**src/rtl/divide.sv**
```systemverilog
// divide: fixed-latency restoring shift-subtract divider with IDLE/BUSY/DONE FSM.
// Signed support is built only when DIVIDE_SIGNED_EN is defined; otherwise signed_op is ignored.
module divide #(
  parameter int WIDTH = 32
) (
  input  logic             clk,
  input  logic             rst,
  input  logic             start,
  input  logic [WIDTH-1:0] dividend,
  input  logic [WIDTH-1:0] divisor,
  input  logic             signed_op,
  output logic             busy,
  output logic             done,
  output logic [WIDTH-1:0] quotient,
  output logic [WIDTH-1:0] remainder,
  output logic             div_by_zero
);
  localparam int CW = $clog2(WIDTH);
  typedef enum logic [1:0] {IDLE, BUSY, DONE} state_t;
  state_t state_q, state_d;
  logic [CW-1:0] cnt_q, cnt_d;
  logic [WIDTH-1:0] rem_q, rem_d, quo_q, quo_d, dvs_q, dvs_d;
  logic dz_q, dz_d;
  logic busy_q, busy_d, done_q, done_d, div_by_zero_q, div_by_zero_d;
  logic [WIDTH-1:0] quotient_q, quotient_d, remainder_q, remainder_d;
  logic [WIDTH-1:0] a_abs, b_abs, q_fix, r_fix;
  logic [WIDTH:0] sh;
  logic ge;
`ifdef DIVIDE_SIGNED_EN
  logic neg_quo_q, neg_quo_d, neg_rem_q, neg_rem_d, sa, sb;
  assign sa    = signed_op & dividend[WIDTH-1];
  assign sb    = signed_op & divisor[WIDTH-1];
  assign a_abs = sa ? -dividend : dividend;
  assign b_abs = sb ? -divisor : divisor;
  // divide-by-zero keeps an all-ones quotient regardless of operand signs
  assign neg_quo_d = (state_q == IDLE) ? (sa ^ sb) & (divisor != '0) : neg_quo_q;
  assign neg_rem_d = (state_q == IDLE) ? sa : neg_rem_q;
  assign q_fix = neg_quo_q ? -quo_q : quo_q;
  assign r_fix = neg_rem_q ? -rem_q : rem_q;
  always_ff @(posedge clk) begin
    if (rst) begin
      neg_quo_q <= 1'b0;
      neg_rem_q <= 1'b0;
    end else begin
      neg_quo_q <= neg_quo_d;
      neg_rem_q <= neg_rem_d;
    end
  end
`else
  logic unused_signed_op;
  assign unused_signed_op = signed_op;
  assign a_abs = dividend;
  assign b_abs = divisor;
  assign q_fix = quo_q;
  assign r_fix = rem_q;
`endif
  assign sh = {rem_q, quo_q[WIDTH-1]};
  assign ge = sh >= {1'b0, dvs_q};
  always_comb begin
    state_d       = state_q;
    cnt_d         = cnt_q;
    rem_d         = rem_q;
    quo_d         = quo_q;
    dvs_d         = dvs_q;
    dz_d          = dz_q;
    done_d        = 1'b0;
    quotient_d    = quotient_q;
    remainder_d   = remainder_q;
    div_by_zero_d = div_by_zero_q;
    case (state_q)
      IDLE: if (start) begin
        state_d = BUSY;
        cnt_d   = '0;
        rem_d   = '0;
        quo_d   = a_abs;
        dvs_d   = b_abs;
        dz_d    = divisor == '0;
      end
      BUSY: begin
        rem_d   = ge ? sh[WIDTH-1:0] - dvs_q : sh[WIDTH-1:0];
        quo_d   = {quo_q[WIDTH-2:0], ge};
        cnt_d   = cnt_q + 1'b1;
        state_d = (cnt_q == CW'(WIDTH - 1)) ? DONE : BUSY;
      end
      DONE: begin
        state_d       = IDLE;
        done_d        = 1'b1;
        quotient_d    = q_fix;
        remainder_d   = r_fix;
        div_by_zero_d = dz_q;
      end
      default: state_d = IDLE;
    endcase
    busy_d = state_d == BUSY;
  end
  always_ff @(posedge clk) begin
    if (rst) begin
      state_q       <= IDLE;
      cnt_q         <= '0;
      rem_q         <= '0;
      quo_q         <= '0;
      dvs_q         <= '0;
      dz_q          <= 1'b0;
      busy_q        <= 1'b0;
      done_q        <= 1'b0;
      quotient_q    <= '0;
      remainder_q   <= '0;
      div_by_zero_q <= 1'b0;
    end else begin
      state_q       <= state_d;
      cnt_q         <= cnt_d;
      rem_q         <= rem_d;
      quo_q         <= quo_d;
      dvs_q         <= dvs_d;
      dz_q          <= dz_d;
      busy_q        <= busy_d;
      done_q        <= done_d;
      quotient_q    <= quotient_d;
      remainder_q   <= remainder_d;
      div_by_zero_q <= div_by_zero_d;
    end
  end
  assign busy        = busy_q;
  assign done        = done_q;
  assign quotient    = quotient_q;
  assign remainder   = remainder_q;
  assign div_by_zero = div_by_zero_q;
endmodule
```
**config.mk**
```make
export PLATFORM = ihp-sg13g2
export DESIGN_NAME = divide
export DESIGN_NICKNAME = d
export VERILOG_FILES = /design/src/rtl/divide.sv
export SDC_FILE = /design/constraint.sdc
export NUM_CORES = 1
export LEC_CHECK = 0
export ABC_AREA = 1
export BUFFER_PORTS_ARGS = -buffer_cell sg13g2_buf_1
export CAP_MARGIN = 30
export CORE_UTILIZATION = 52
export DETAILED_ROUTE_END_ITERATION = 8
export PLACE_DENSITY = 0.77
export SLEW_MARGIN = 20
export SYNTH_ARGS = -nofsm -noshare
export SYNTH_HDL_FRONTEND = slang
export SYNTH_SLANG_ARGS = --single-unit
```
**constraint.sdc**
```tcl
create_clock -name clk -period 2.3 [get_ports clk]
set_input_delay 0.115 -clock clk [delete_from_list [all_inputs] [get_ports clk]]
set_output_delay 0.115 -clock clk [all_outputs]
set_load 0.03 [all_outputs]
```
==> results of run 1 <==
==> metrics by stage <==
stage	hold slack [ps]	total power [mW]	area, sq um
detailed placement	287	5.46	19000
CTS	140	9.08	23000
global placement	281	5.43	19000
floorplan	215	5.19	17600
finish	151	9.41	23200
global route	167	9.73	23200
==> worst max-delay path: cells and delay by family (launching register included) <==
family | cells | cell delay [ps]
AOI/OAI and AO/OA | 5 | 490
xor gates and xnor gates | 2 | 240
buffers and inverters | 22 | 1540
DFF | 1 | 180
and+or+nand+nor | 5 | 400
==> where the power goes <==
group          internal [mW]  switching, mW
registers               4.20         0.0781
logic                  0.991           1.08
clock network           2.08          0.990
==> placed cells by master, fill, tap and decap left out <==
cell type,netlist,final
dfrbpq_2,0,4
o21ai_1,157,157
nand4_1,4,4
nand2b_2,1,1
buf_2,0,10
dlygate4sd3_1,0,65
a21oi_1,186,163
inv_8,1,1
buf_1,57,434
a221oi_1,31,31
nor2b_1,13,13
nand3_1,18,18
and2_1,1,1
dfrbpq_1,170,166
nor2b_2,2,2
nand2b_1,19,19
nor2_2,1,1
inv_2,2,2
a22oi_1,6,6
nor2_1,96,96
buf_8,9,44
and4_1,1,1
inv_1,114,124
inv_4,2,2
nand2_2,40,53
tiehi,1,170
nor4_1,5,5
xnor2_1,19,19
xor2_1,12,12
nor3_1,3,3
buf_16,3,19
nand2_1,89,76
a21oi_2,2,25
==> registers in the layout, summed over array words and instances, names as in the netlist <==
signal / flops
div_by_zero: 1
remainder: 32
dz_q: 1
quotient: 32
done: 1
state_q: 2
q_fix: 32
cnt_q: 5
r_fix: 32
dvs_q: 32
==> worst paths after layout <==
kind                  from           to  slack (ps)  cells past startpoint
hold reg to reg       dz_q  div_by_zero         290                      2
hold / removal       start    q_fix[31]         150                      4
setup / recovery  dvs_q[2]     r_fix[9]        -660                     34
setup reg to reg  dvs_q[2]     r_fix[9]        -660                     34
==> logic make-up (layout without fill, tap and decap cells) <==
| kind of cell | after synthesis | count (layout) | share of synthesized area |
|---|---|---|---|
| AO/OA/AOI/OAI | 382 | 382 | 0.224 |
| XOR/XNOR | 31 | 31 | 0.0275 |
| buffers and inverters | 190 | 701 | 0.0897 |
| flip-flops | 170 | 170 | 0.510 |
| other | 1 | 170 | 0.000444 |
| AND/OR/NAND/NOR | 293 | 293 | 0.149 |
==> what timing repair did <==
item / in CTS / in global routing
resized for setup: 41 / 23
pin swaps: 34 / 44
gates cloned: 0 / 0
endpoints found under the hold margin: 67 / 0
setup buffers: 168 / 31
hold buffers: 65 / 0
setup endpoints to repair: 33 / 33
==> per-layer routing <==
metal | routed length (um) | vias up
Metal5 | 0 | -
Metal4 | 4250 | 0
Metal3 | 16700 | 597
Metal2 | 21400 | 4587
Metal1 | - | 4894
==> cell type report <==
cell class,count,area [sq um],share of cell area
sequential,170,8340,0.359
multi-input combinational,706,6710,0.289
timing repair buffer,523,4700,0.202
clock buffer,49,1500,0.0648
tie,170,1230,0.0532
inverter,119,675,0.0291
clock inverter,10,54.4,0.00235
==> flow_summary.json, run 1 <==
{
  "run_status": "complete, but fails checks",
  "violations": "max-fanout violations, negative setup slack",
  "netlist_area_sq_mm": 0.0163,
  "core_area_sq_mm": 0.0307,
  "grt_pass1_wl_mm": 64.7,
  "grt_pass1_vias": 9819,
  "critPathMaxFanout": 2,
  "ys.warnings.count": 1,
  "metal2_usage": 0.320,
  "rsz0062_at_grt": "yes",
  "fin_ws_ps": -656,
  "cts-buffers-inserted": 49,
  "cts_htree_levels": 5,
  "p_leak_nw": 663,
  "cp.required_ps": 2550,
  "ys_types": 31,
  "vdd_drop_max_uv": 7990,
  "clk_pin_slew_ps": 30,
  "start_util": 0.532,
  "n_fill_cell": 1210,
  "io_buffers": 133,
  "fin_crit_sh": 1.29,
  "crit_type": "reg2reg",
  "clock_latency_ps": 380,
  "slowest_stage": "dfrbpq_2",
  "grt_use_metal4": 0.0175,
  "dp_cells": 1451,
  "fin_cells": 1747,
  "nWellTaps": 0,
  "yosysSeqAreaShare": 0.510,
  "drv_fanout": 1,
  "setup_viol": 33,
  "grt_overflow_total": 0,
  "drtIter0Drc": 837,
  "powerDensity_mw_per_mm2": 406,
  "die_x_um": 212,
  "skew_ps": 9.04,
  "hpwl_mm": 25.4,
  "drive_above_1_share": 0.0939,
  "boundaryPins": 135,
  "fin_crit_ps": 2960,
  "syn_inst": 1067,
  "vias_per_cell": 5.77,
  "synth_top_area_frac": 0.510,
  "drt_first_pass_iters": 5,
  "clockBufferDepth": 3,
  "num_antenna_cells": 0,
  "setup.worst_path.start_class": "flip-flop",
  "antenna_found_initial": 0,
  "die_area_sq_mm": 0.0451,
  "routed_wl_mm": 42.4,
  "syn_avg_cell_area_sq_um": 15.3,
  "syn_to_final_growth_pct": 42.1,
  "maxCapViolations": 0,
  "top_usage_layer": "Metal2",
  "vias": 10100,
  "cp-end-kind": "flip-flop",
  "final_util": 0.756,
  "fmax_mhz": 338,
  "rows": 46,
  "root_buffer": "buf_8",
  "wl_per_cell_um": 24.2,
  "drcViolationCount": 0,
  "die_h_um": 212,
  "setup_tns_ps": -15280,
  "final_nets": 1807,
  "maxSlewHeadroom": 0.789,
  "yosysTopAreaCell": "dfrbpq_1",
  "clock_sinks": 170,
  "synth_most_common_cell": "a21oi_1",
  "synth_area_leaders": "dfrbpq_1 (51%), a21oi_1 (10%), o21ai_1 (8.7%)",
  "cts_tree": "done",
  "ys_top_cells_by_count": "a21oi_1 (186), dfrbpq_1 (170), o21ai_1 (157)",
  "cpMostUsedCell": "buf_1",
  "grt_max_degree": 17,
  "synth_seq_cells": 170,
  "drv_slew": 0,
  "ys.flop_type": "dfrbpq_1",
  "metal3_usage": 0.171,
  "dpl_worst_slack_ps": -258,
  "tightest_slew_ps": 529,
  "grt_usage": 0.123,
  "ant_nets": 0,
  "finalHoldViolCount": 0,
  "crit_arrival_ps": 3200,
  "max_stage_delay_ps": 180,
  "place_congestion": 0.549,
  "hp-class": "in2reg"
}
(Power assumes the default switching activity.)
==> run 2: changes to the inputs <==
--- a/config.mk
+++ b/config.mk
@@ -8,9 +8,9 @@
 export ABC_AREA = 1
 export BUFFER_PORTS_ARGS = -buffer_cell sg13g2_buf_1
 export CAP_MARGIN = 30
-export CORE_UTILIZATION = 52
+export CORE_UTILIZATION = 58
 export DETAILED_ROUTE_END_ITERATION = 8
-export PLACE_DENSITY = 0.77
+export PLACE_DENSITY = 0.81
 export SLEW_MARGIN = 20
 export SYNTH_ARGS = -nofsm -noshare
 export SYNTH_HDL_FRONTEND = slang
==> constraint.sdc (replaced) <==
create_clock -name clk -period 2.8 [get_ports clk]
set_input_delay 0.14 -clock clk [delete_from_list [all_inputs] [get_ports clk]]
set_output_delay 0.14 -clock clk [all_outputs]
set_load 0.03 [all_outputs]
==> run 2 against run 1 <==
- the flow finishes with violations (max-fanout violations)
- design area is 7.6% lower
- register-to-register slack better by 780 ps
- combinational power is 46% lower
- setup slack better by 780 ps
- critical endpoint is now r_fix[30]
- clock-buffer cell count stayed put
- largest cell class unchanged
- clock power is 19% lower
- wire length is 19% lower
- sequential cell count stayed put
- cell count is 12% lower
- largest power group unchanged
- critical path type unchanged
==> flow_summary.json, run 2 (synthesis gave the netlist of run 1 again) <==
{
  "final_cell_mix": "buf_1 (241), a21oi_1 (179), tiehi (170)",
  "r2r-start": "r_fix[0]",
  "r2r_cells": 37,
  "clock_sinks": 170,
  "num_antenna_cells": 0,
  "die_x_um": 203,
  "max_stage_delay_ps": 200,
  "setup_viol": 0,
  "root_buffer": "buf_8",
  "dp_cells": 1399,
  "finalHoldViolCount": 0,
  "rows": 44,
  "cts-buffers-inserted": 49,
  "skew_ps": 12.3,
  "run_status": "complete, but fails checks",
  "routed_wl_mm": 34.4,
  "place_congestion": 0.538,
  "total_power_mw": 7.12,
  "die_area_sq_mm": 0.0411,
  "ant_nets": 0,
  "core_area_sq_mm": 0.0279,
  "p_switching_mw": 1.47,
  "start_util": 0.586,
  "drtIter0Drc": 547,
  "fin_cells": 1536,
  "timing.hold.ws_ps": 12.5,
  "fmax_mhz": 373,
  "final_nets": 1596,
  "nWellTaps": 0,
  "die_h_um": 203,
  "clk_pin_slew_ps": 30,
  "r2r_slack_ps": 120,
  "dr_wl_metal4_mm": 1.79,
  "setup.worst_path.start_class": "flip-flop",
  "maxSlewHeadroom": 0.819,
  "clockPowerShare": 0.352,
  "cp-end-kind": "flip-flop",
  "cp-startpoint": "r_fix[0]",
  "drive_above_1_share": 0.0846,
  "hp-class": "in2reg",
  "final_util": 0.770,
  "wl_per_cell_um": 22.4,
  "hpwl_mm": 24.1,
  "maxCapViolations": 0,
  "boundaryPins": 135,
  "drv_slew": 0,
  "tightest_slew_ps": 453,
  "vdd_drop_max_uv": 6340,
  "metal3WireLength_mm": 13.9,
  "final_common_cell": "buf_1",
  "critPathMaxFanout": 3,
  "grt_pass1_wl_mm": 53.6,
  "cts_tree": "done",
  "hp-start": "dividend[11]",
  "crit_type": "reg2reg",
  "cpMostUsedCell": "nand2_2",
  "antenna_found_initial": 0,
  "wl_metal2_mm": 18.6,
  "vias": 8577,
  "rsz0062_at_grt": "yes",
  "p_int_mw": 5.65,
  "power_frac_seq": 0.492,
  "drv_fanout": 1,
  "violations": "max-fanout violations",
  "rr_endpoint": "r_fix[30]",
  "grt_overflow_total": 0,
  "grt_usage": 0.109,
  "cp.required_ps": 3040,
  "swShare": 0.206,
  "cts_htree_levels": 5,
  "slowest_stage": "dfrbpq_2",
  "grt_max_degree": 17,
  "endpoint": "r_fix[30]",
  "clockBufferDepth": 3,
  "p_leak_nw": 557,
  "grt_pass1_vias": 8475,
  "fin_crit_sh": 0.957,
  "powerDensity_mw_per_mm2": 332,
  "drt_first_pass_iters": 4,
  "clock_latency_ps": 370,
  "drcViolationCount": 0,
  "io_buffers": 133,
  "syn_to_final_growth_pct": 31.2,
  "fin_crit_ps": 2680,
  "vias_per_cell": 5.58,
  "crit_arrival_ps": 2920,
  "setup_tns_ps": 0,
  "comb_power_share": 0.156
}
## run 2: cell types whose count changed in the layout (fill, tap and decap cells not counted)
cell	previous run	this run
buf_8	44	43
buf_2	10	0
nand2_2	53	46
nor2_2	1	2
nor2_1	96	95
dlygate4sd3_1	65	59
buf_16	19	18
nand2_1	76	83
a21oi_2	25	9
a21oi_1	163	179
buf_1	434	241
## run 2: worst min path at each step
stage	depth (start not counted)	to	slack [ps]
after global routing	3	q_fix[11]	4
final	3	q_fix[11]	10
after floorplan	2	dvs_q[0]	240
after detailed placement	2	div_by_zero	290
after global placement	2	div_by_zero	280
after CTS	3	q_fix[22]	3
## run 2: metal layers
| metal | track usage | part of all wire | vias to the layer above |
|---|---|---|---|
| Metal3 | 0.159 | 0.40 | 273 |
| Metal1 | - | - | 4473 |
| Metal2 | 0.292 | 0.54 | 3827 |
| Metal5 | 0 | 0.00032 | - |
| Metal4 | 0.00249 | 0.052 | 4 |
## run 2: final cells by class
| class | instances | area [sq um] |
|---|---|---|
| inverter | 119 | 675 |
| timing repair buffer | 312 | 3040 |
| tie | 170 | 1230 |
| clock buffer | 49 | 1500 |
| clock inverter | 10 | 54.4 |
| sequential | 170 | 8340 |
| multi-input combinational | 706 | 6600 |
| fill | 1158 | 6420 |
## run 2: what timing repair did
action	4_1_cts	5_1_grt
hold buffers	58	1
setup buffers	0	19
gates resized for setup	0	40
endpoints found under the hold margin	60	1
endpoints found under the setup margin	0	31
## run 2: metrics by stage
step	instance area, sq um	setup WS [ps]
after detailed placement	18500	138
final	21400	121
after CTS	21000	123
after floorplan	17600	478
after global routing	21400	-98.4
after global placement	18500	179
## run 2: power groups by stage
stage | combinational, mW | sequential [mW] | clock [mW]
global placement | 0.826 | 3.53 | 0
finish | 1.11 | 3.51 | 2.50
global route | 1.21 | 3.52 | 2.64
detailed placement | 0.846 | 3.53 | 0
floorplan | 0.747 | 3.51 | 0
CTS | 0.905 | 3.51 | 2.52
## run 2: critical path: cells and delay by family (launching register included)
| family | cells | cell delay, ps |
|---|---|---|
| flip-flops | 1 | 200 |
| buffers and inverters | 2 | 120 |
| AND/OR/NAND/NOR | 33 | 2080 |
| AO/OA/AOI/OAI | 2 | 130 |
==> run 3: changes to the inputs <==
--- a/config.mk
+++ b/config.mk
@@ -9,6 +9,7 @@
 export BUFFER_PORTS_ARGS = -buffer_cell sg13g2_buf_1
 export CAP_MARGIN = 30
 export CORE_UTILIZATION = 58
+export CTS_BUF_LIST = sg13g2_buf_16
 export DETAILED_ROUTE_END_ITERATION = 8
 export PLACE_DENSITY = 0.81
 export SLEW_MARGIN = 20
==> constraint.sdc (replaced) <==
create_clock -name clk -period 2.8 [get_ports clk]
set_input_delay 0.14 -clock clk [delete_from_list [all_inputs] [get_ports clk]]
set_output_delay 0.14 -clock clk [all_outputs]
set_load 0.01 [all_outputs]
==> run 3 against run 2 <==
- the run still ends with max-fanout violations unresolved
- non-clock buffer count fell by 60
- sequential share of layout area rose by 0.47 points
- sequential power barely moved
- clock-buffer cell count did not move
- critical endpoint is now r_fix[15]
==> flow_summary.json, run 3 (synthesis gave the netlist of run 1 again) <==
{
  "run_status": "complete, but fails checks",
  "violations": "max-fanout violations",
  "metal3WireLength_mm": 13.6,
  "p_leak_nw": 565,
  "clockBufferDepth": 3,
  "final_area_sq_mm": 0.0212,
  "die_h_um": 203,
  "grt_pass1_vias": 8185,
  "fmax_mhz": 373,
  "vias": 8172,
  "final_common_cell": "buf_1",
  "root_buffer": "buf_16",
  "powerDensity_mw_per_mm2": 380,
  "boundaryPins": 135,
  "hp-class": "in2reg",
  "dp_cells": 1399,
  "wl_metal2_mm": 17.7,
  "dr_wl_metal4_mm": 1.27,
  "clock_sinks": 170,
  "num_antenna_cells": 0,
  "vias_per_cell": 5.54,
  "r2r-start": "r_fix[1]",
  "swShare": 0.198,
  "total_power_mw": 8.05,
  "clock_latency_ps": 290,
  "die_x_um": 203,
  "drv_slew": 0,
  "antenna_found_initial": 0,
  "clockPowerShare": 0.432,
  "place_area_sq_mm": 0.0185,
  "rsz0062_at_grt": "yes",
  "rows": 44,
  "io_buffers": 133,
  "place_congestion": 0.538,
  "crit_type": "reg2reg",
  "fin_cells": 1476,
  "drcViolationCount": 0,
  "tightest_slew_ps": 424,
  "power_frac_seq": 0.436,
  "p_int_mw": 6.45,
  "critPathMaxFanout": 8,
  "hp-start": "divisor[13]",
  "ant_nets": 0,
  "clk_pin_slew_ps": 20,
  "finalHoldViolCount": 0,
  "routed_wl_mm": 32.6,
  "grt_overflow_total": 0,
  "grt_pass1_wl_mm": 50.7,
  "grt_max_degree": 17,
  "setup.worst_path.start_class": "flip-flop",
  "drv_fanout": 1,
  "comb_power_share": 0.131,
  "cp-startpoint": "r_fix[1]",
  "drt_first_pass_iters": 4,
  "final_cell_mix": "buf_1 (239), a21oi_1 (178), tiehi (170)",
  "drive_above_1_share": 0.0901,
  "wl_per_cell_um": 22.1,
  "crit_arrival_ps": 2840,
  "max_stage_delay_ps": 200,
  "cts_tree": "done",
  "cpMostUsedCell": "nand2_2",
  "cp-end-kind": "flip-flop",
  "cts_htree_levels": 5,
  "fin_crit_sh": 0.958,
  "setup_viol": 0,
  "start_util": 0.586,
  "skew_ps": 5.69,
  "cts-buffers-inserted": 49,
  "nWellTaps": 0,
  "hpwl_mm": 24.1,
  "final_nets": 1536,
  "maxCapViolations": 0,
  "vdd_drop_max_uv": 5200,
  "n_fill_cell": 1215,
  "grt_usage": 0.103,
  "cp.required_ps": 2960,
  "drtIter0Drc": 431,
  "maxSlewHeadroom": 0.831,
  "syn_to_final_growth_pct": 29.7,
  "slowest_stage": "dfrbpq_2",
  "fin_crit_ps": 2680,
  "core_area_sq_mm": 0.0279,
  "p_switching_mw": 1.60,
  "die_area_sq_mm": 0.0411
}
run 3: cell count changes in the layout (fill, tap and decap cells not counted), moves of 2 or more:
cell	before	now
nand2_2	46	44
buf_8	43	10
dfrbpq_2	4	6
dfrbpq_1	166	164
buf_1	241	239
nand2_1	83	85
dlygate4sd3_1	59	0
buf_16	18	51
run 3: power by group through the flow:
stage                     clock (mW)  combinational (mW)  sequential, mW
after floorplan                    0               0.747            3.51
after global placement             0               0.825            3.53
after detailed placement           0               0.845            3.53
after CTS                       3.51               0.857            3.51
after global routing            3.61                1.16            3.52
final                           3.48                1.06            3.51
run 3: worst paths after layout:
kind,to,slack (ps),cells past startpoint
setup / recovery,r_fix[15],120,36
hold reg to reg,div_by_zero,290,2
hold / removal,dvs_q[13],30,3
setup reg to reg,r_fix[15],120,36
run 3: final cells by class:
class / instances / area, sq um / area share
clock buffers: 49 / 2220 / 0.105
clock inverters: 10 / 54.4 / 0.00257
inverters: 119 / 675 / 0.0318
multi-input cells: 706 / 6600 / 0.311
flip-flops and latches: 170 / 8340 / 0.393
tie cells: 170 / 1230 / 0.0582
repair buffers: 252 / 2070 / 0.0977
run 3: metrics by stage:
| stage | hold slack, ps | worst slack, ps | utilization | setup TNS (ps) |
|---|---|---|---|---|
| 4_1_cts | 6.72 | 75.1 | 0.746 | 0 |
| 6_report | 33.3 | 117 | 0.761 | 0 |
| 5_1_grt | 19.5 | -125 | 0.761 | -1030 |
| 3_3_place_gp | 284 | 179 | 0.664 | 0 |
| 2_1_floorplan | 240 | 478 | - | 0 |
| 3_5_place_dp | 291 | 138 | 0.664 | 0 |
run 3: critical path: cells and delay by family, from the launching register on:
kind / cells / cell delay (ps)
simple gates: 27 / 1520
compound gates: 5 / 460
buf+inv: 3 / 250
flops: 1 / 200
xor+xnor: 1 / 130
run 3: per-layer routing:
| metal | GRT usage | part of all wire |
|---|---|---|
| Metal2 | 0.271 | 0.54 |
| Metal3 | 0.153 | 0.42 |
| Metal4 | 0.00271 | 0.039 |
| Metal5 | 0 | 0 |
run 3: repair_timing:
item                       in CTS  in global routing
setup endpoints to repair       0                 32
hold buffers                    0                  0
setup buffers                   0                 18
resized for setup               0                 43
